## config.mk

```make
export PLATFORM = ihp-sg13g2
export DESIGN_NAME = shutdown_ctrl
export DESIGN_NICKNAME = d
export VERILOG_FILES = /design/src/rtl/shutdown_ctrl.sv
export SDC_FILE = /design/constraint.sdc
export NUM_CORES = 1
export LEC_CHECK = 0
export BUFFER_PORTS_ARGS = -buffer_cell sg13g2_buf_2
export CAP_MARGIN = 20
export CORE_ASPECT_RATIO = 0.8
export CORE_MARGIN = 25
export CORE_UTILIZATION = 50
export CTS_CLUSTER_DIAMETER = 120
export DETAILED_ROUTE_END_ITERATION = 8
export PLACE_DENSITY_LB_ADDON = 0.12
export SYNTH_ARGS = -nofsm -noshare
export SYNTH_HDL_FRONTEND = slang
export SYNTH_SLANG_ARGS = --single-unit
```

## constraint.sdc

```tcl
create_clock -name i_clk -period 2.2 [get_ports i_clk]
set_input_delay 0.11 -clock i_clk [delete_from_list [all_inputs] [get_ports i_clk]]
set_output_delay 0.11 -clock i_clk [all_outputs]
set_load 0.03 [all_outputs]
```

## src/rtl/shutdown_ctrl.sv

```systemverilog
// shutdown_ctrl
// Tears the design down in reverse power-up order: processor, then the RS232
// path, then the clock generator. An orderly teardown starts from a shutdown
// request. A filtered PLL lock loss skips the hold and drain waits. Every
// output only ever asserts, because the outputs are ORed with the power-up
// sequencer's resets. Only reset_n clears them again.
module shutdown_ctrl #(
  parameter int unsigned HOLD_TIMEOUT  = 255,
  parameter int unsigned PROC_CNT      = 16,
  parameter int unsigned DRAIN_TIMEOUT = 255,
  parameter int unsigned RS232_CNT     = 64,
  parameter int unsigned CLKGEN_CNT    = 16,
  parameter int unsigned LOCK_FILT     = 4
) (
  input  logic i_clk,
  input  logic i_reset_n,
  input  logic i_shutdown_req,
  input  logic i_locked_proc1,
  input  logic i_locked_rs232,
  input  logic i_proc1_idle,
  input  logic i_rs232_tx_idle,
  output logic o_hold_proc1,
  output logic o_reset_proc1,
  output logic o_reset_rs232,
  output logic o_reset_clkgen,
  output logic o_shutdown_ack,
  output logic o_lock_lost,
  output logic o_timeout
);

  typedef enum logic [6:0] {
    S_RUNNING      = 7'b0000001,
    S_HOLD_PROC    = 7'b0000010,
    S_RESET_PROC   = 7'b0000100,
    S_DRAIN_RS232  = 7'b0001000,
    S_RESET_RS232  = 7'b0010000,
    S_RESET_CLKGEN = 7'b0100000,
    S_DONE         = 7'b1000000
  } state_t;

  localparam logic [7:0] HOLD_LAST   = 8'(HOLD_TIMEOUT - 1);
  localparam logic [7:0] PROC_LAST   = 8'(PROC_CNT - 1);
  localparam logic [7:0] DRAIN_LAST  = 8'(DRAIN_TIMEOUT - 1);
  localparam logic [7:0] RS232_LAST  = 8'(RS232_CNT - 1);
  localparam logic [7:0] CLKGEN_LAST = 8'(CLKGEN_CNT - 1);
  localparam logic [7:0] FILT_LAST   = 8'(LOCK_FILT - 1);

  state_t     r_state;
  state_t     w_nextState;
  logic [7:0] r_count;
  logic [7:0] w_nextCount;
  logic [7:0] r_lockCnt;
  logic [7:0] w_nextLockCnt;
  logic       r_armed;
  logic       w_nextArmed;
  logic       w_allLocked;
  logic       w_lockLoss;
  logic       w_waitExpired;

  logic       w_nextHold;
  logic       w_nextResetProc;
  logic       w_nextResetRs232;
  logic       w_nextResetClkgen;
  logic       w_nextAck;
  logic       w_nextLockLost;
  logic       w_nextTimeout;

  assign w_allLocked = i_locked_proc1 & i_locked_rs232;

  // State register together with the shared counter, arming flag and lock filter
  always_ff @(posedge i_clk or negedge i_reset_n) begin
    if (!i_reset_n) begin
      r_state   <= S_RUNNING;
      r_count   <= '0;
      r_lockCnt <= '0;
      r_armed   <= 1'b0;
    end else begin
      r_state   <= w_nextState;
      r_count   <= w_nextCount;
      r_lockCnt <= w_nextLockCnt;
      r_armed   <= w_nextArmed;
    end
  end

  // Next-state logic. The counter restarts from zero whenever the state changes.
  always_comb begin
    w_nextState   = r_state;
    w_nextCount   = r_count + 8'd1;
    w_nextLockCnt = r_lockCnt;
    w_nextArmed   = r_armed | w_allLocked;
    w_lockLoss    = 1'b0;
    w_waitExpired = 1'b0;
    case (r_state)
      S_RUNNING: begin
        w_nextCount = '0;
        if (r_armed) begin
          if (w_allLocked) begin
            w_nextLockCnt = '0;
          end else if (r_lockCnt >= FILT_LAST) begin
            w_lockLoss = 1'b1;
          end else begin
            w_nextLockCnt = r_lockCnt + 8'd1;
          end
        end
        if (w_lockLoss) begin
          w_nextState = S_RESET_PROC;
        end else if (i_shutdown_req) begin
          w_nextState = S_HOLD_PROC;
        end
      end
      S_HOLD_PROC: begin
        if (i_proc1_idle) begin
          w_nextState = S_RESET_PROC;
        end else if (r_count == HOLD_LAST) begin
          w_waitExpired = 1'b1;
          w_nextState   = S_RESET_PROC;
        end
      end
      S_RESET_PROC: begin
        if (r_count == PROC_LAST) begin
          w_nextState = o_lock_lost ? S_RESET_RS232 : S_DRAIN_RS232;
        end
      end
      S_DRAIN_RS232: begin
        if (i_rs232_tx_idle) begin
          w_nextState = S_RESET_RS232;
        end else if (r_count == DRAIN_LAST) begin
          w_waitExpired = 1'b1;
          w_nextState   = S_RESET_RS232;
        end
      end
      S_RESET_RS232: begin
        if (r_count == RS232_LAST) begin
          w_nextState = S_RESET_CLKGEN;
        end
      end
      S_RESET_CLKGEN: begin
        if (r_count == CLKGEN_LAST) begin
          w_nextState = S_DONE;
        end
      end
      S_DONE: begin
        w_nextCount = r_count;
      end
      default: begin
        w_nextState = S_RUNNING;
      end
    endcase
    if (w_nextState != r_state) begin
      w_nextCount = '0;
    end
  end

  // Output next-values. Each output sets when its state is entered and then holds.
  always_comb begin
    w_nextHold        = o_hold_proc1   | (w_nextState == S_HOLD_PROC);
    w_nextResetProc   = o_reset_proc1  | (w_nextState == S_RESET_PROC);
    w_nextResetRs232  = o_reset_rs232  | (w_nextState == S_RESET_RS232);
    w_nextResetClkgen = o_reset_clkgen | (w_nextState == S_RESET_CLKGEN);
    w_nextAck         = o_shutdown_ack | (w_nextState == S_DONE);
    w_nextLockLost    = o_lock_lost    | w_lockLoss;
    w_nextTimeout     = o_timeout      | w_waitExpired;
  end

  // Registered outputs
  always_ff @(posedge i_clk or negedge i_reset_n) begin
    if (!i_reset_n) begin
      o_hold_proc1   <= 1'b0;
      o_reset_proc1  <= 1'b0;
      o_reset_rs232  <= 1'b0;
      o_reset_clkgen <= 1'b0;
      o_shutdown_ack <= 1'b0;
      o_lock_lost    <= 1'b0;
      o_timeout      <= 1'b0;
    end else begin
      o_hold_proc1   <= w_nextHold;
      o_reset_proc1  <= w_nextResetProc;
      o_reset_rs232  <= w_nextResetRs232;
      o_reset_clkgen <= w_nextResetClkgen;
      o_shutdown_ack <= w_nextAck;
      o_lock_lost    <= w_nextLockLost;
      o_timeout      <= w_nextTimeout;
    end
  end

endmodule

```

## ihp-sg13g2_excerpts/config.mk

```make
# From ihp-sg13g2/config.mk (excerpt)
# A value set with ?= is a default, which the design's own settings replace.
export DONT_USE_CELLS += \
sg13g2_lgcp_1 \
sg13g2_sighold \
sg13g2_slgcp_1 \
sg13g2_dfrbp_2
export CORE_MARGIN ?= 17.5
export PLACE_DENSITY ?= 0.65
export MIN_ROUTING_LAYER    ?= Metal2
export MAX_ROUTING_LAYER    ?= Metal5
```

## ihp-sg13g2_excerpts/tech.lef

```lef
# From ihp-sg13g2/lef/sg13g2_tech.lef (excerpt)
LAYER Metal2
  TYPE ROUTING ;
  DIRECTION VERTICAL ;
  PITCH 0.48 ;
  WIDTH 0.20 ;
END Metal2
LAYER Metal3
  TYPE ROUTING ;
  DIRECTION HORIZONTAL ;
  PITCH 0.42 ;
  WIDTH 0.20 ;
END Metal3
LAYER Metal4
  TYPE ROUTING ;
  DIRECTION VERTICAL ;
  PITCH 0.48 ;
  WIDTH 0.20 ;
END Metal4
LAYER Metal5
  TYPE ROUTING ;
  DIRECTION HORIZONTAL ;
  PITCH 0.42 ;
  WIDTH 0.20 ;
END Metal5
# From ihp-sg13g2/lef/sg13g2_stdcell.lef (excerpt)
SITE CoreSite
  CLASS CORE ;
  SIZE 0.48 BY 3.78 ;
END CoreSite
```

## ihp-sg13g2_excerpts/setRC.tcl

```tcl
# From ihp-sg13g2/setRC.tcl (excerpt)
# Resistance in kohm and capacitance in pF, per um of wire. Final timing uses extracted values instead.
set_layer_rc -layer Metal2 -resistance 2.53519E-03 -capacitance 1.69121E-04
set_layer_rc -layer Metal3 -resistance 1.54329E-03 -capacitance 1.82832E-04
set_layer_rc -layer Metal4 -resistance 6.31424E-04 -capacitance 1.66454E-04
set_layer_rc -layer Metal5 -resistance 6.84051E-04 -capacitance 8.57431E-05
set_wire_rc -signal -resistance 2.07259E-03 -capacitance 1.73072E-04
set_wire_rc -clock -resistance 2.48603E-03 -capacitance 1.44812E-04
```

## ihp-sg13g2_excerpts/cells.lib

```liberty
/* Parts of the Liberty data used for synthesis and timing (excerpt, values as in the source). It
   holds, for a selection of cell families, the type with the most total area after synthesis of the
   first run. Some cells of the worst setup path after layout of the first run are included. Some of
   that path's arcs have their delay table, in full. The other tables are samples, cut to their
   first index points. Everything else is left out. */
/* ihp-sg13g2/lib/sg13g2_stdcell_typ_1p20V_25C.lib */
library (sg13g2_stdcell_typ_1p20V_25C) {
  delay_model : table_lookup;
  capacitive_load_unit (1,pf);
  leakage_power_unit : "1pW";
  time_unit : "1ns";
  voltage_unit : "1V";
  nom_temperature : 25;
  nom_voltage : 1.2;
  operating_conditions (sg13g2_stdcell_typ_1p20V_25C) {
    process : 1;
    temperature : 25;
    voltage : 1.2;
  }
  lu_table_template (TIMING_DELAY_7x7ds1) {
    variable_1 : input_net_transition;
    variable_2 : total_output_net_capacitance;
  }
  power_lut_template (passive_POWER_7x1ds1) {
    variable_1 : input_transition_time;
  }
  cell (sg13g2_buf_8) {
    area : 23.5872;
    cell_leakage_power : 692.69;
    pin (X) {
      direction : "output";
      function : "A";
    }
    pin (A) {
      direction : "input";
      capacitance : 0.00856578;
    }
  }
  cell (sg13g2_dfrbpq_1) {
    area : 48.9888;
    cell_leakage_power : 510.516;
    pin (Q) {
      direction : "output";
      function : "IQ";
    }
    pin (CLK) {
      direction : "input";
      capacitance : 0.00276968;
      internal_power () {
        rise_power (passive_POWER_7x1ds1) {
          index_1 ("0.0186, 0.0966, 0.174");
          values ( \
            "0.0110468, 0.0106605, 0.0106869" \
          );
        }
      }
    }
    pin (D) {
      direction : "input";
      capacitance : 0.00141962;
    }
    pin (RESET_B) {
      direction : "input";
      capacitance : 0.00508666;
    }
    ff (IQ,IQN) {
      clear : "RESET_B'";
      clocked_on : "CLK";
      next_state : "D";
    }
  }
  cell (sg13g2_nand3_1) {
    area : 9.072;
    pin (Y) {
      direction : "output";
      function : "!(A*B*C)";
      timing () {
        related_pin : "A";
        timing_sense : negative_unate;
        timing_type : combinational;
        cell_fall (TIMING_DELAY_7x7ds1) {
          index_1 ("0.0186, 0.0966, 0.174, 0.3294, 0.6408, 1.263, 2.5074");
          index_2 ("0.001, 0.0234, 0.039, 0.0648, 0.108, 0.18, 0.3");
          values ( \
            "0.0439296, 0.180243, 0.273306, 0.426913, 0.684112, 1.11264, 1.82685", \
            "0.0694206, 0.217081, 0.310674, 0.464647, 0.722055, 1.15111, 1.86538", \
            "0.0856332, 0.252329, 0.347774, 0.502035, 0.759518, 1.18809, 1.90242", \
            "0.108146, 0.311207, 0.416124, 0.575859, 0.834069, 1.2623, 1.97746", \
            "0.140848, 0.401689, 0.527262, 0.708536, 0.98259, 1.41476, 2.12781", \
            "0.187646, 0.531913, 0.692326, 0.915855, 1.23504, 1.70455, 2.43509", \
            "0.254861, 0.712685, 0.926169, 1.21319, 1.61689, 2.17871, 2.99382" \
          );
        }
      }
    }
    pin (A) {
      direction : "input";
      capacitance : 0.00287977;
    }
    pin (B) {
      direction : "input";
      capacitance : 0.00300949;
    }
    pin (C) {
      direction : "input";
      capacitance : 0.00297917;
    }
  }
  cell (sg13g2_nand4_1) {
    area : 10.8864;
    cell_leakage_power : 91.5718;
    pin (Y) {
      direction : "output";
      function : "!(A*B*C*D)";
    }
    pin (A) {
      direction : "input";
      capacitance : 0.00287103;
    }
    pin (B) {
      direction : "input";
      capacitance : 0.00301034;
    }
    pin (C) {
      direction : "input";
      capacitance : 0.00302907;
    }
    pin (D) {
      direction : "input";
      capacitance : 0.00299934;
    }
  }
  cell (sg13g2_nor2_1) {
    area : 7.2576;
    cell_leakage_power : 82.9235;
    pin (Y) {
      direction : "output";
      function : "!(A+B)";
    }
    pin (A) {
      direction : "input";
      capacitance : 0.00304068;
    }
    pin (B) {
      direction : "input";
      capacitance : 0.00291906;
    }
  }
  cell (sg13g2_nor4_1) {
    area : 10.8864;
    pin (Y) {
      direction : "output";
      function : "!(A+B+C+D)";
      timing () {
        related_pin : "A";
        timing_sense : negative_unate;
        timing_type : combinational;
        cell_rise (TIMING_DELAY_7x7ds1) {
          index_1 ("0.0186, 0.0966, 0.174, 0.3294, 0.6408, 1.263, 2.5074");
          index_2 ("0.001, 0.0234, 0.039, 0.0648, 0.108, 0.18, 0.3");
          values ( \
            "0.11587, 0.382602, 0.56597, 0.868755, 1.37557, 2.22015, 3.62772", \
            "0.141161, 0.408673, 0.592505, 0.895954, 1.40331, 2.24826, 3.6561", \
            "0.158012, 0.427982, 0.612178, 0.915749, 1.42368, 2.26837, 3.67606", \
            "0.18102, 0.462158, 0.646941, 0.950795, 1.46273, 2.30383, 3.71338", \
            "0.208862, 0.519243, 0.710474, 1.01744, 1.52613, 2.37165, 3.78028", \
            "0.236476, 0.607658, 0.814623, 1.13724, 1.65633, 2.50466, 3.91235", \
            "0.267911, 0.735866, 0.97832, 1.33281, 1.88841, 2.76148, 4.1777" \
          );
        }
      }
    }
    pin (A) {
      direction : "input";
      capacitance : 0.00298675;
    }
    pin (B) {
      direction : "input";
      capacitance : 0.003003;
    }
    pin (C) {
      direction : "input";
      capacitance : 0.00297233;
    }
    pin (D) {
      direction : "input";
      capacitance : 0.00283259;
    }
  }
  cell (sg13g2_o21ai_1) {
    area : 9.072;
    cell_leakage_power : 126.64;
    pin (Y) {
      direction : "output";
      function : "!((A1+A2)*B1)";
      timing () {
        related_pin : "A1";
        timing_sense : negative_unate;
        timing_type : combinational;
        cell_rise (TIMING_DELAY_7x7ds1) {
          index_1 ("0.0186, 0.0966, 0.174, 0.3294, 0.6408, 1.263, 2.5074");
          index_2 ("0.001, 0.0234, 0.039, 0.0648, 0.108, 0.18, 0.3");
          values ( \
            "0.0668415, 0.223627, 0.330984, 0.508018, 0.804765, 1.29807, 2.12143", \
            "0.0953483, 0.256032, 0.363672, 0.540956, 0.837477, 1.33134, 2.15476", \
            "0.113884, 0.283765, 0.391799, 0.569293, 0.86581, 1.36012, 2.18272", \
            "0.14018, 0.334521, 0.447091, 0.626565, 0.923634, 1.41808, 2.24234", \
            "0.177062, 0.419033, 0.545726, 0.737104, 1.04045, 1.5361, 2.35958", \
            "0.230108, 0.545586, 0.69841, 0.92049, 1.25197, 1.76604, 2.59242", \
            "0.311662, 0.729801, 0.929623, 1.20332, 1.59581, 2.17108, 3.04503" \
          );
        }
      }
    }
    pin (A1) {
      direction : "input";
      capacitance : 0.00337155;
    }
    pin (A2) {
      direction : "input";
      capacitance : 0.0033406;
    }
    pin (B1) {
      direction : "input";
      capacitance : 0.00320963;
    }
  }
}
```

* Yosys cells after proc, flatten, opt, wreduce, memory -nomap -nowiden
Index checks and enable logic that the tools add are counted.
W data, S select, Z words.
** Word-level totals
- Flip-flop bits (word level) :: 31
- Latch bits :: 0
- Bits in writable memories :: 0
- ROM bits :: 0
- Input bits :: 7
- Output and inout bits :: 7
- Logic and storage cells :: 66
- Memories kept :: 0
** Cells by class
- Add/sub/neg operators :: 2
- $mul :: 0
- Div/mod/pow operators :: 0
- Order comparisons :: 1
- Eq/ne operators :: 18
- Shift-type cells :: 0
- Muxes and demuxes :: 24
- Bitwise operators :: 9
- Reduce and logical (&&, ||, !) cells :: 1
** Operators with widths (number)
- $mux W7 :: 9
- $pmux W7 S7 :: 1
- $mux W8 :: 3
- $add A8 B1 Y8 const B :: 2
- $pmux W8 S2 :: 1
- $eq A7 B2 Y1 const B :: 2
- $eq A7 B3 Y1 const B :: 2
- $eq A7 B5 Y1 const B :: 2
- $eq A7 B6 Y1 const B :: 2
- $eq A7 B7 Y1 const B :: 2
- $eq A8 B4 Y1 const B :: 1
- $eq A8 B6 Y1 const B :: 1
- $eq A8 B8 Y1 const B :: 1
- $ge A8 B2 Y1 const B :: 1
- $mux W1 :: 8
- $or A1 B1 Y1 :: 8
- $eq A7 B1 Y1 const B :: 1
- $eq A7 B4 Y1 const B :: 1
- $ne A7 B7 Y1 :: 1
- $mux W5 :: 1
- $ne A2 B2 Y1 const B :: 2
- $reduce_and A3 Y1 :: 1
- $pmux W1 S2 :: 1
- $and A1 B1 Y1 :: 1

* Depth between registers and ports, before layout
Gate-level depths: netlist of the first run.
- Depth in word-level cells :: 9
- Mapped depth :: 8
- Mapped depth without buffers :: 6

* Worst setup path before layout of the first run
No wires, ideal clock.
- Path type :: register to register
- From :: reg r_state[5]
- To :: reg r_count[0]
- Library setup time :: 0.127 ns
- Arrival :: 1.131 ns
- Data required time :: 2.073 ns
- Path slack :: 0.942 ns
- Cell stages (with the launch flop) :: 9
- Buffers on the path :: 2
- Clock period less this slack :: 1.258 ns
- Path through :: dfrbpq_1 buf_8 nor4_2 nand4_1 o21ai_1 and4_1 nand4_1 buf_4 o21ai_1
** On the way
- Cells in the longest elaborated chain, start to end :: 5
- Elaborated cells on any way between the ends :: 21
- Classes of those cells :: eq/ne: 9; mux: 12
** Ends and longest elaborated chain
- from (decl) :: RTL line 48 : state_t r_state;
- from (signal assigned) :: RTL line 78 : r_state <= w_nextState;
- $mux W7, on equally long branches :: RTL line 127, 107, 114
- $mux W7, on equally long branches :: RTL line 125, 105, 112
- $pmux W7 S7 :: RTL line 93 : case (r_state)
- $ne A7 B7 Y1 :: RTL line 149 : if (w_nextState != r_state) begin
- $ne A2 B2 Y1 (no source line) / $mux W8 (equally long branches)
- to (signal assigned) :: RTL line 79 : r_count <= w_nextCount;
- to (decl) :: RTL line 50 : logic [7:0] r_count;
Several ways; a longest one is shown, not always the timed one.
A chain may end at the register's enable or synchronous reset.

* Worst setup path in the final report of the first run
- From :: reg r_lockCnt[5]
- To :: reg r_count[0]
** On the way
- Cells in the longest elaborated chain, start to end :: 9
- Elaborated cells on any way between the ends :: 10
- Classes of those cells :: order compare: 1; eq/ne: 2; mux: 7
** Ends and longest elaborated chain
- from (decl) :: RTL line 52 : logic [7:0] r_lockCnt;
- from (signal assigned) :: RTL line 80 : r_lockCnt <= w_nextLockCnt;
- $ge A8 B2 Y1 * :: RTL line 99 : end else if (r_lockCnt >= FILT_LAST) begin
- $mux W1 * :: RTL line 99
- $mux W1 * :: RTL line 97 : if (w_allLocked) begin
- $mux W1 * :: RTL line 96 : if (r_armed) begin
- $mux W1 * :: RTL line 93
- $mux W7 * :: RTL line 105 : if (w_lockLoss) begin
- $pmux W7 S7 * :: RTL line 93
- $ne A7 B7 Y1 * :: RTL line 149
- $ne A2 B2 Y1 (no source line) / $mux W8 (equally long branches)
Every way passes the cells marked *; elsewhere a longest branch is shown, timed or not. The select of a mux whose other input is x is not followed.

* Use of the excerpt's cells after synthesis of the first run
** Instances and area
- dfrbpq_1 :: number 31, area 1518.7 um^2
- nor2_1 :: number 22, area 159.7 um^2
- nand4_1 :: number 14, area 152.4 um^2
- buf_8 :: number 5, area 117.9 um^2
- o21ai_1 :: number 12, area 108.9 um^2
- nand3_1 :: number 6, area 54.4 um^2
- nor4_1 :: number 4, area 43.5 um^2
- types not in the excerpt (23) :: number 97, area 1008.8 um^2
- total :: number 191, area 3164.3 um^2

* Cell delays on the worst setup path of the routed design of the first run
With extracted wires. A load is pins plus wire; the timer also models wire resistance, so a delay can differ from the table's value at that load.
** Launch
- Path type :: register to register
- Launch clock arrival :: 0.2210 ns
** Arc by arc
- dfrbpq_1 :: pins CLK -> Q, edge in and out rise -> fall, input wire delay 0.0000 ns, input transition 0.0359 ns, load 0.0139 pF, arc delay 0.1942 ns
- nor4_1 :: pins A -> Y, edge in and out fall -> rise, input wire delay 0.0002 ns, input transition 0.0509 ns, load 0.0034 pF, arc delay 0.1543 ns
- nand3_1 :: pins A -> Y, edge in and out rise -> fall, input wire delay 0.0000 ns, input transition 0.1201 ns, load 0.0189 pF, arc delay 0.1966 ns
- and4_2 :: pins B -> X, edge in and out fall -> fall, input wire delay 0.0003 ns, input transition 0.1838 ns, load 0.0141 pF, arc delay 0.1734 ns
- nor4_1 :: pins A -> Y, edge in and out fall -> rise, input wire delay 0.0002 ns, input transition 0.0415 ns, load 0.0117 pF, arc delay 0.2502 ns
- nand4_1 :: pins A -> Y, edge in and out rise -> fall, input wire delay 0.0002 ns, input transition 0.2461 ns, load 0.0323 pF, arc delay 0.4022 ns
- o21ai_1 :: pins A1 -> Y, edge in and out fall -> rise, input wire delay 0.0009 ns, input transition 0.3881 ns, load 0.0020 pF, arc delay 0.1558 ns
** At the end point
- Arrival :: 1.7494 ns
- Data required time :: 2.2854 ns
- Path slack :: 0.5360 ns

==> results of run 1 <==
[logic make-up after synthesis]
logic type	Yosys count	synth area share, %
simple gates	110	33.83
flops	31	47.99
compound gates	28	8.944
buf+inv	16	6.479
xor+xnor	6	2.752
[power groups by stage]
stage	logic [mW]	registers, mW	clock network (mW)
6_report	0.342	0.867	0.279
5_1_grt	0.387	0.873	0.313
4_1_cts	0.339	0.868	0.289
3_5_place_dp	0.335	0.877	0
3_3_place_gp	0.332	0.876	0
2_1_floorplan	0.300	0.868	0
[critical path, stage by stage, from the launching register on]
cell	delay (ns)
dfrbpq_1	0.19
nor4_1	0.15
nand3_1	0.20
and4_2	0.17
nor4_1	0.25
nand4_1	0.40
o21ai_1	0.16
[synth_stat cells (3+ instances only)]
library cell  count
a21o_1            6
a21oi_1           8
and2_1            6
and4_1            7
and4_2            3
buf_4             3
buf_8             5
dfrbpq_1         31
inv_1             8
nand2_1          12
nand2b_1          7
nand3_1           6
nand4_1          14
nor2_1           22
nor2b_1           6
nor3_1            6
nor4_1            4
o21ai_1          12
or2_1             7
xor2_1            4
[how the worst max path moves through the flow]
stage | startpoint | to | slack [ns] | cells past startpoint
after floorplan | r_state[5] | r_count[0] | 0.94 | 8
after CTS | r_lockCnt[5] | r_count[0] | 0.53 | 6
final | r_lockCnt[5] | r_count[0] | 0.54 | 6
after global placement | r_lockCnt[5] | r_count[0] | 0.58 | 6
after global routing | r_state[3] | r_count[0] | 0.37 | 7
after detailed placement | r_state[3] | r_count[0] | 0.56 | 7
[metal layers]
| metal | track usage (%) | wire length (µm) | up-vias |
|---|---|---|---|
| Metal1 | - | - | 749 |
| Metal2 | 11.19 | 2483 | 650 |
| Metal3 | 8.504 | 2572 | 34 |
| Metal4 | 0 | 157 | 2 |
| Metal5 | 0 | 13 | - |
[state kept, by name (all words and copies together) (netlist names)]
| signal | flops |
|---|---|
| r_lockCnt | 8 |
| o_lock_lost | 1 |
| o_hold_proc1 | 1 |
| o_reset_clkgen | 1 |
| r_count | 8 |
| r_state | 7 |
| r_armed | 1 |
| o_shutdown_ack | 1 |
| o_reset_proc1 | 1 |
| o_reset_rs232 | 1 |
| o_timeout | 1 |
[cell type report]
class / count / area [µm²]
fillers: 343 / 2673
flip-flops and latches: 31 / 1519
multi-input cells: 144 / 1441
repair buffers: 24 / 197.8
clock buffers: 9 / 130.6
inverters: 8 / 43.55
clock inverters: 1 / 5.443
[metrics by stage]
stage	instance area [µm²]	setup slack [ns]	instances
after floorplan	3164	0.9417	191
after global placement	3201	0.5842	207
after detailed placement	3201	0.5596	207
after CTS	3337	0.5306	217
after global routing	3337	0.3675	217
final	3337	0.5360	217
==> reports/results.tsv, run 1 <==
stage	metric	value	unit
die	die-area	0.01683	mm²
clock_network	clock_sinks	31	
sta	relSlewSlack	84.52	%
sta	skew	0.005064	ns
yosys	netlist_area	0.003164	mm²
clock_network	insertion_delay	0.22	ns
clock_network	numCtsBuffers	9	
die	core-area	0.006009	mm²
power_and_ir_drop	power_frac_clock	18.8	%
setup_path	rrSetupSlack	0.54	ns
sta	drv_fanout	0	
clock_network	cts_setup_buffers	0	
worst_hold_path	hold_class	primary input to async pin	
route	drc	0	
grt	grt_max_degree	9	
clock_network	ctsHoldBuffers	0	
layout	diodes	0	
run	drv_cap	0	
yosys	syn_inst	191	
route	dr.pass1.iters	4	
sta	finalHoldViolCount	0	
die	core.rowCount	18	
die	chipWidth	138.9	µm
die	die_h	121.2	µm
setup_path	rr_startpoint	r_lockCnt[5]	
layout	layout_commonest_cell	dfrbpq_1	
yosys	ys_seq_elements	31	
yosys	yosys_most_used_dff	dfrbpq_1	
sta	finalCriticalPeriod	1.664	ns
yosys	synth_top_area_cell	dfrbpq_1	
setup_path	worst_ep_required_time	2.29	ns
route	vias	1435	
power_and_ir_drop	p_seq_share	58.3	%
power_and_ir_drop	powerDensity	446.0	mW/mm²
clock_network	clockBufferDepth	2	
power_and_ir_drop	switching_share	25.03	%
place	hpwl	4.029	mm
setup_path	r2r_cells	6	
yosys	yosysUniqueCellTypes	30	
power_and_ir_drop	p_leak	179.3	nW
power_and_ir_drop	p_total	1.488	mW
sta	hold_slack	0.08806	ns
clock_network	clk_pin_slew	0.04	ns
setup_path	critPathKind	flip-flop to flip-flop	
route	drtAntennaViolNets	0	
route	wl_per_cell	24.08	µm
sta	setup_violations	0	
layout	drive_gt1_share	14.29	%
route	drt-total-wl	5.226	mm
yosys	synthTopCellsByArea	dfrbpq_1, nor2_1, nand4_1	
grt	grt_pass1_wl	8.971	mm
setup_path	cp.arrival	1.75	ns
place	numPortBuffers	13	
grt	grt_pass1_vias	1544	
clock_network	htreeDepth	3	
clock_network	post_cts_resized	0	
setup_path	critical_path.max_fanout	7	
power_and_ir_drop	intPower	1.116	mW
sta	rsz0062_at_grt	no	
setup_path	worstReg2RegEnd	r_count[0]	
layout	area_growth	5.447	%
clock_network	clockRootBuffer	buf_4	
sta	worstMarginPinSlew	0.3881	ns
die	initial_core_util	52.66	%
power_and_ir_drop	pwr-share-comb	23.0	%
route	avgViaCountPerCell	6.613	
die	ioPinCount	14	
grt	grt.overflow.total	0	
outcome	status	finished, final reports clean	
layout	nets	225	
yosys	syn_nets	198	
setup_path	critPathCaptureType	flip-flop	
place	gp_congestion	0.4699	
power_and_ir_drop	vdd_drop_max	4.260	mV
route	drt-initial-drc-count	77	
sta	setup_tns	0	ns
power_and_ir_drop	p_switching	0.3725	mW
grt	grt.total_usage	4.841	%
sta	period_share	75.64	%
layout	mostFrequentLayoutCells	dfrbpq_1, nor2_1, nand4_1	
grt	antenna_found_initial	0	
sta	report.final.slew_viol_count	0	
sta	fmax	601.0	MHz
yosys	avgSynthCellArea	16.57	µm²
yosys	yosys_warnings	1	
die	tap_cells	0	
yosys	synth_top_area_share	47.99	%
layout	post-route-util	55.53	%
yosys	seq_area_frac_synth	47.99	%
clock_network	cts_tree	built	
setup_path	critPathLaunchType	flip-flop	
Power figures use the tool's default switching activity.
==> run 2, diff against run 1 <==
==> constraint.sdc (replaced) <==
create_clock -name i_clk -period 1.35 [get_ports i_clk]
set_input_delay 0.0675 -clock i_clk [delete_from_list [all_inputs] [get_ports i_clk]]
set_output_delay 0.0675 -clock i_clk [all_outputs]
set_load 0.03 [all_outputs]
==> reports/results.tsv, run 2 (synthesis gave the netlist of run 1 again) <==
stage	metric	value	unit
die	die-area	0.01683	mm²
grt	grt_use_metal4	0	%
setup_path	cp-startpoint	r_state[4]	
grt	grt_busiest_layer	Metal2	
route	drc	0	
grt	grt_max_degree	9	
sta	relSlewSlack	91.02	%
clock_network	cts_tree	built	
die	chipWidth	138.9	µm
sta	setup_tns	-0.1469	ns
layout	diodes	0	
clock_network	numCtsBuffers	9	
sta	finalWorstSetupSlack	-0.04931	ns
die	initial_core_util	52.66	%
setup_path	path_buf_inv	3	
sta	period_share	103.7	%
die	die_h	121.2	µm
setup_path	r2r_cells	9	
place	hpwl	4.392	mm
setup_path	cp.arrival	1.48	ns
route	wl_per_cell	22.74	µm
layout	mostFrequentLayoutCells	buf_1, dfrbpq_1, buf_2	
grt	grt_pass1_vias	1576	
setup_path	cp_common_cell	buf_1	
run	drv_cap	0	
clock_network	clockBufferDepth	2	
route	drt-total-wl	5.912	mm
place	numPortBuffers	13	
worst_hold_path	holdPathStages	3	
sta	setup_violations	7	
die	ioPinCount	14	
sta	skew	0.01183	ns
grt	antenna_found_initial	0	
setup_path	cp_slowest_cell	dfrbpq_2	
sta	report.final.slew_viol_count	0	
layout	layout_commonest_cell	buf_1	
clock_network	htreeDepth	3	
route	drtAntennaViolNets	0	
place	gp_congestion	0.4738	
power_and_ir_drop	p_leak	162.0	nW
place	post-place-ws	-0.07193	ns
setup_path	crit_family	simple AND/OR/NAND/NOR gates	
setup_path	critical_path.max_fanout	6	
setup_path	path_cells	buf_1 > nor2_2 > buf_1 > nand2_1 > o21ai_1 > and4_1 > nand4_1 > buf_1 > o21ai_1	
sta	drv_fanout	0	
sta	worstMarginPinSlew	0.2252	ns
setup_path	critical-path-max-stage-delay	0.22	ns
grt	metal3_usage	8.774	%
grt	gr-usage-metal2	11.44	%
setup_path	worst_ep_required_time	1.43	ns
clock_network	insertion_delay	0.22	ns
sta	finalCriticalPeriod	1.399	ns
grt	grt_pass1_wl	9.324	mm
layout	largestRegisters	r_count: 8 flops, r_lockCnt: 8 flops, r_state: 7 flops	
setup_path	critPathLaunchType	flip-flop	
sta	finalHoldViolCount	0	
setup_path	critPathKind	flip-flop to flip-flop	
clock_network	clockRootBuffer	buf_4	
grt	grt.total_usage	4.973	%
sta	rsz0062_at_grt	yes	
outcome	status	finished with violations	
layout	area_growth	17.72	%
power_and_ir_drop	vdd_drop_max	5.267	mV
sta	fmax	714.6	MHz
layout	post-route-util	61.99	%
route	avgViaCountPerCell	6.242	
place	dp.cells	236	
die	core.rowCount	18	
route	drt-initial-drc-count	80	
outcome	violations	negative setup slack	
worst_hold_path	hold_end	r_state[1]	
route	vias	1623	
die	core-area	0.006009	mm²
worst_hold_path	hold_start	i_shutdown_req	
setup_path	rr_startpoint	r_state[4]	
clock_network	clk_pin_slew	0.05	ns
power_and_ir_drop	powerDensity	705.6	mW/mm²
die	tap_cells	0	
route	dr.pass1.iters	4	
grt	grt.overflow.total	0	
setup_path	rrSetupSlack	-0.05	ns
setup_path	worstReg2RegEnd	r_count[0]	
layout	drive_gt1_share	19.62	%
sta	hold_slack	0.07317	ns
clock_network	clock_sinks	31	
layout	finalNonFillerCells	260	
layout	nets	268	
worst_hold_path	hold_class	primary input to flip-flop	
setup_path	critPathCaptureType	flip-flop	
[run 2: cell types whose count changed in the layout (fill, tap and decap cells not counted), moves of 2 or more]
cell | previous run | this run
buf_1 | 11 | 47
buf_2 | 13 | 19
nor2_1 | 22 | 16
nor2_2 | 2 | 8
dfrbpq_1 | 31 | 28
dfrbpq_2 | 0 | 3
nor4_1 | 4 | 2
nor4_2 | 1 | 3
[run 2: through the flow]
| stage | area, µm² | power [mW] |
|---|---|---|
| 2_1_floorplan | 3164 | 1.903 |
| 3_3_place_gp | 3418 | 2.043 |
| 3_5_place_dp | 3418 | 2.050 |
| 4_1_cts | 3585 | 2.525 |
| 5_1_grt | 3725 | 2.771 |
| 6_report | 3725 | 2.628 |
[run 2: worst register-to-register path, stage delays in order, from the launching register on]
cell and delay (ns):
dfrbpq_2 0.22, buf_1 0.09, nor2_2 0.11, buf_1 0.14, nand2_1 0.07, o21ai_1 0.10
and4_1 0.19, nand4_1 0.15, buf_1 0.11, o21ai_1 0.09
[run 2: area by class of cell]
type / count / area (µm²)
flip-flops and latches: 31 / 1524
inverters: 8 / 43.55
clock inverters: 1 / 5.443
multi-input cells: 144 / 1493
repair buffers: 67 / 528.0
fillers: 319 / 2284
clock buffers: 9 / 130.6
[run 2: power by group]
group          total (mW)  switching [mW]  internal (mW)
combinational       0.754           0.418          0.336
clock               0.465           0.219          0.246
sequential           1.41          0.0568           1.35
[run 2: metal layers]
metal | wire length, µm | share of wire, %
Metal2 | 2851 | 48
Metal4 | 216 | 3.7
Metal5 | 0 | 0
Metal3 | 2845 | 48
[run 2: what timing repair did]
item                                    4_1_cts  5_1_grt
hold buffers                                  0        0
setup buffers                                 2       12
endpoints found under the setup margin        7       13
pin swaps                                     3       16
resized for setup                             4       12
[run 2: how the worst max path moves through the flow]
stage / to / slack, ns / cells after the start
final: r_count[0] / -0.05 / 9
after global routing: r_count[0] / -0.12 / 7
after CTS: r_count[6] / 0.001 / 7
after detailed placement: r_count[6] / -0.07 / 7
after global placement: r_count[2] / 0.004 / 7
after floorplan: r_count[0] / 0.09 / 8
==> run 3, diff against run 2 <==
==> constraint.sdc (replaced) <==
create_clock -name i_clk -period 1.35 [get_ports i_clk]
set_input_delay 0.135 -clock i_clk [delete_from_list [all_inputs] [get_ports i_clk]]
set_output_delay 0.135 -clock i_clk [all_outputs]
set_load 0.03 [all_outputs]
==> reports/results.tsv, run 3 (synthesis gave the netlist of run 1 again) <==
stage	metric	value	unit
place	numPortBuffers	13	
worst_hold_path	hold_class	primary input to flip-flop	
place	hpwl	4.471	mm
clock_network	clock_sinks	31	
setup_path	r2r_cells	9	
layout	area_growth	17.37	%
route	drt-total-wl	5.886	mm
worst_hold_path	hold_start	i_shutdown_req	
die	core-area	0.006009	mm²
sta	setup_violations	0	
sta	rsz0062_at_grt	yes	
clock_network	numCtsBuffers	9	
die	core.rowCount	18	
route	drt-initial-drc-count	90	
route	drc	0	
die	die-area	0.01683	mm²
sta	worstMarginPinSlew	0.2314	ns
run	drv_cap	0	
clock_network	htreeDepth	3	
sta	finalWorstSetupSlack	0.009529	ns
setup_path	cp.arrival	1.42	ns
setup_path	rrSetupSlack	0.01	ns
power_and_ir_drop	vdd_drop_max	4.519	mV
layout	largestRegisters	r_count: 8 flops, r_lockCnt: 8 flops, r_state: 7 flops	
setup_path	critPathCaptureType	flip-flop	
route	avgViaCountPerCell	6.158	
clock_network	cts_tree	built	
layout	stdcell_area	0.003714	mm²
place	post-place-ws	-0.01726	ns
sta	finalCriticalPeriod	1.340	ns
die	chipWidth	138.9	µm
setup_path	rr_startpoint	r_state[5]	
route	drtAntennaViolNets	0	
grt	antenna_found_initial	0	
grt	grt.overflow.total	0	
sta	relSlewSlack	90.77	%
route	routed.top_layer	Metal5	
sta	period_share	99.29	%
layout	nets	267	
sta	setup_tns	0	ns
route	metal4_length	170	µm
route	wl_per_cell	22.73	µm
die	tap_cells	0	
die	die_h	121.2	µm
die	initial_core_util	52.66	%
grt	grt_pass1_vias	1618	
setup_path	critPathLaunchType	flip-flop	
sta	drv_fanout	0	
route	wl_metal3	2.816	mm
layout	post-route-util	61.81	%
sta	finalHoldViolCount	0	
clock_network	clockBufferDepth	2	
setup_path	critical_path.max_fanout	7	
worst_hold_path	holdPathStages	3	
setup_path	worst_ep_required_time	1.43	ns
setup_path	worstReg2RegEnd	r_count[0]	
clock_network	ctsHoldBuffers	0	
clock_network	clk_pin_slew	0.04	ns
outcome	status	finished, final reports clean	
grt	grt_pass1_wl	9.460	mm
clock_network	insertion_delay	0.23	ns
worst_hold_path	hold_end	r_state[1]	
layout	fill_cells	327	
grt	grt_max_degree	9	
layout	diodes	0	
grt	grt.total_usage	5.062	%
layout	mostFrequentLayoutCells	buf_1, dfrbpq_1, buf_2	
route	dr.pass1.iters	4	
setup_path	critPathKind	flip-flop to flip-flop	
sta	fmax	746.0	MHz
place	gp_congestion	0.4751	
sta	report.final.slew_viol_count	0	
layout	drive_gt1_share	20.46	%
die	ioPinCount	14	
power_and_ir_drop	p_leak	160.5	nW
power_and_ir_drop	powerDensity	698.5	mW/mm²
clock_network	clockRootBuffer	buf_4	
layout	layout_commonest_cell	buf_1	
place	placed_area	0.003406	mm²
sta	skew	0.009414	ns
route	vias	1595	
route	metal2Wirelength	2.883	mm
## run 3: cell types whose count changed in the layout (fill, tap and decap cells not counted)
cell,change
buf_2,-1
dfrbpq_2,+3
buf_4,+1
nor4_2,-1
nor4_1,+1
nor2_1,-1
nor3_1,+1
nor2_2,+1
nor3_2,-1
dfrbpq_1,-3
buf_1,-1
## run 3: power breakdown
group / total, mW / internal, mW / switching, mW
logic: 0.715 / 0.313 / 0.402
clock network: 0.467 / 0.245 / 0.221
registers: 1.41 / 1.36 / 0.0564
## run 3: repair_timing
item | CTS | global route
setup endpoints to repair | 6 | 8
endpoints found under the hold margin | 0 | 0
resized for setup | 4 | 12
setup buffers | 4 | 11
pin swaps | 3 | 14
gates cloned | 0 | 0
## run 3: layout make-up
class / count / area (µm²) / share of cell area (%)
flip-flops and latches: 31 / 1530 / 41.18
multi-input cells: 144 / 1479 / 39.81
repair buffers: 66 / 526.2 / 14.17
clock buffers: 9 / 130.6 / 3.517
inverters: 8 / 43.55 / 1.172
clock inverters: 1 / 5.443 / 0.1466
## run 3: worst max-delay path by stage
| stage | slack [ns] | startpoint | cells after the start | endpoint |
|---|---|---|---|---|
| after floorplan | 0.09 | r_state[5] | 8 | r_count[0] |
| after global placement | -0.001 | r_state[5] | 7 | r_count[2] |
| after detailed placement | -0.02 | r_state[5] | 7 | r_count[6] |
| after CTS | 0.02 | r_state[3] | 7 | r_count[6] |
| after global routing | -0.05 | r_state[5] | 7 | r_count[0] |
| final | 0.01 | r_state[5] | 9 | r_count[0] |
## run 3: through the flow
step,instances,power [mW],hold slack [ns]
final,259,2.594,0.1297
after global routing,259,2.728,0.1161
after CTS,248,2.534,0.1259
after detailed placement,234,2.051,0.2703
after global placement,234,2.040,0.2651
after floorplan,191,1.903,0.2320
## run 3: layer usage
metal	up-vias	GRT usage, %
Metal3	52	8.691
Metal2	701	11.97
Metal5	-	0
Metal4	3	0
Metal1	839	-
## run 3: worst max-delay path, cell delays in order (launching register included)
cell and delay, ns:
dfrbpq_2 0.22, buf_1 0.09, nor2b_2 0.08, buf_1 0.10, and4_1 0.15, a21oi_1 0.08, nor4_2 0.13, nand4_1 0.14
buf_1 0.10, o21ai_1 0.10
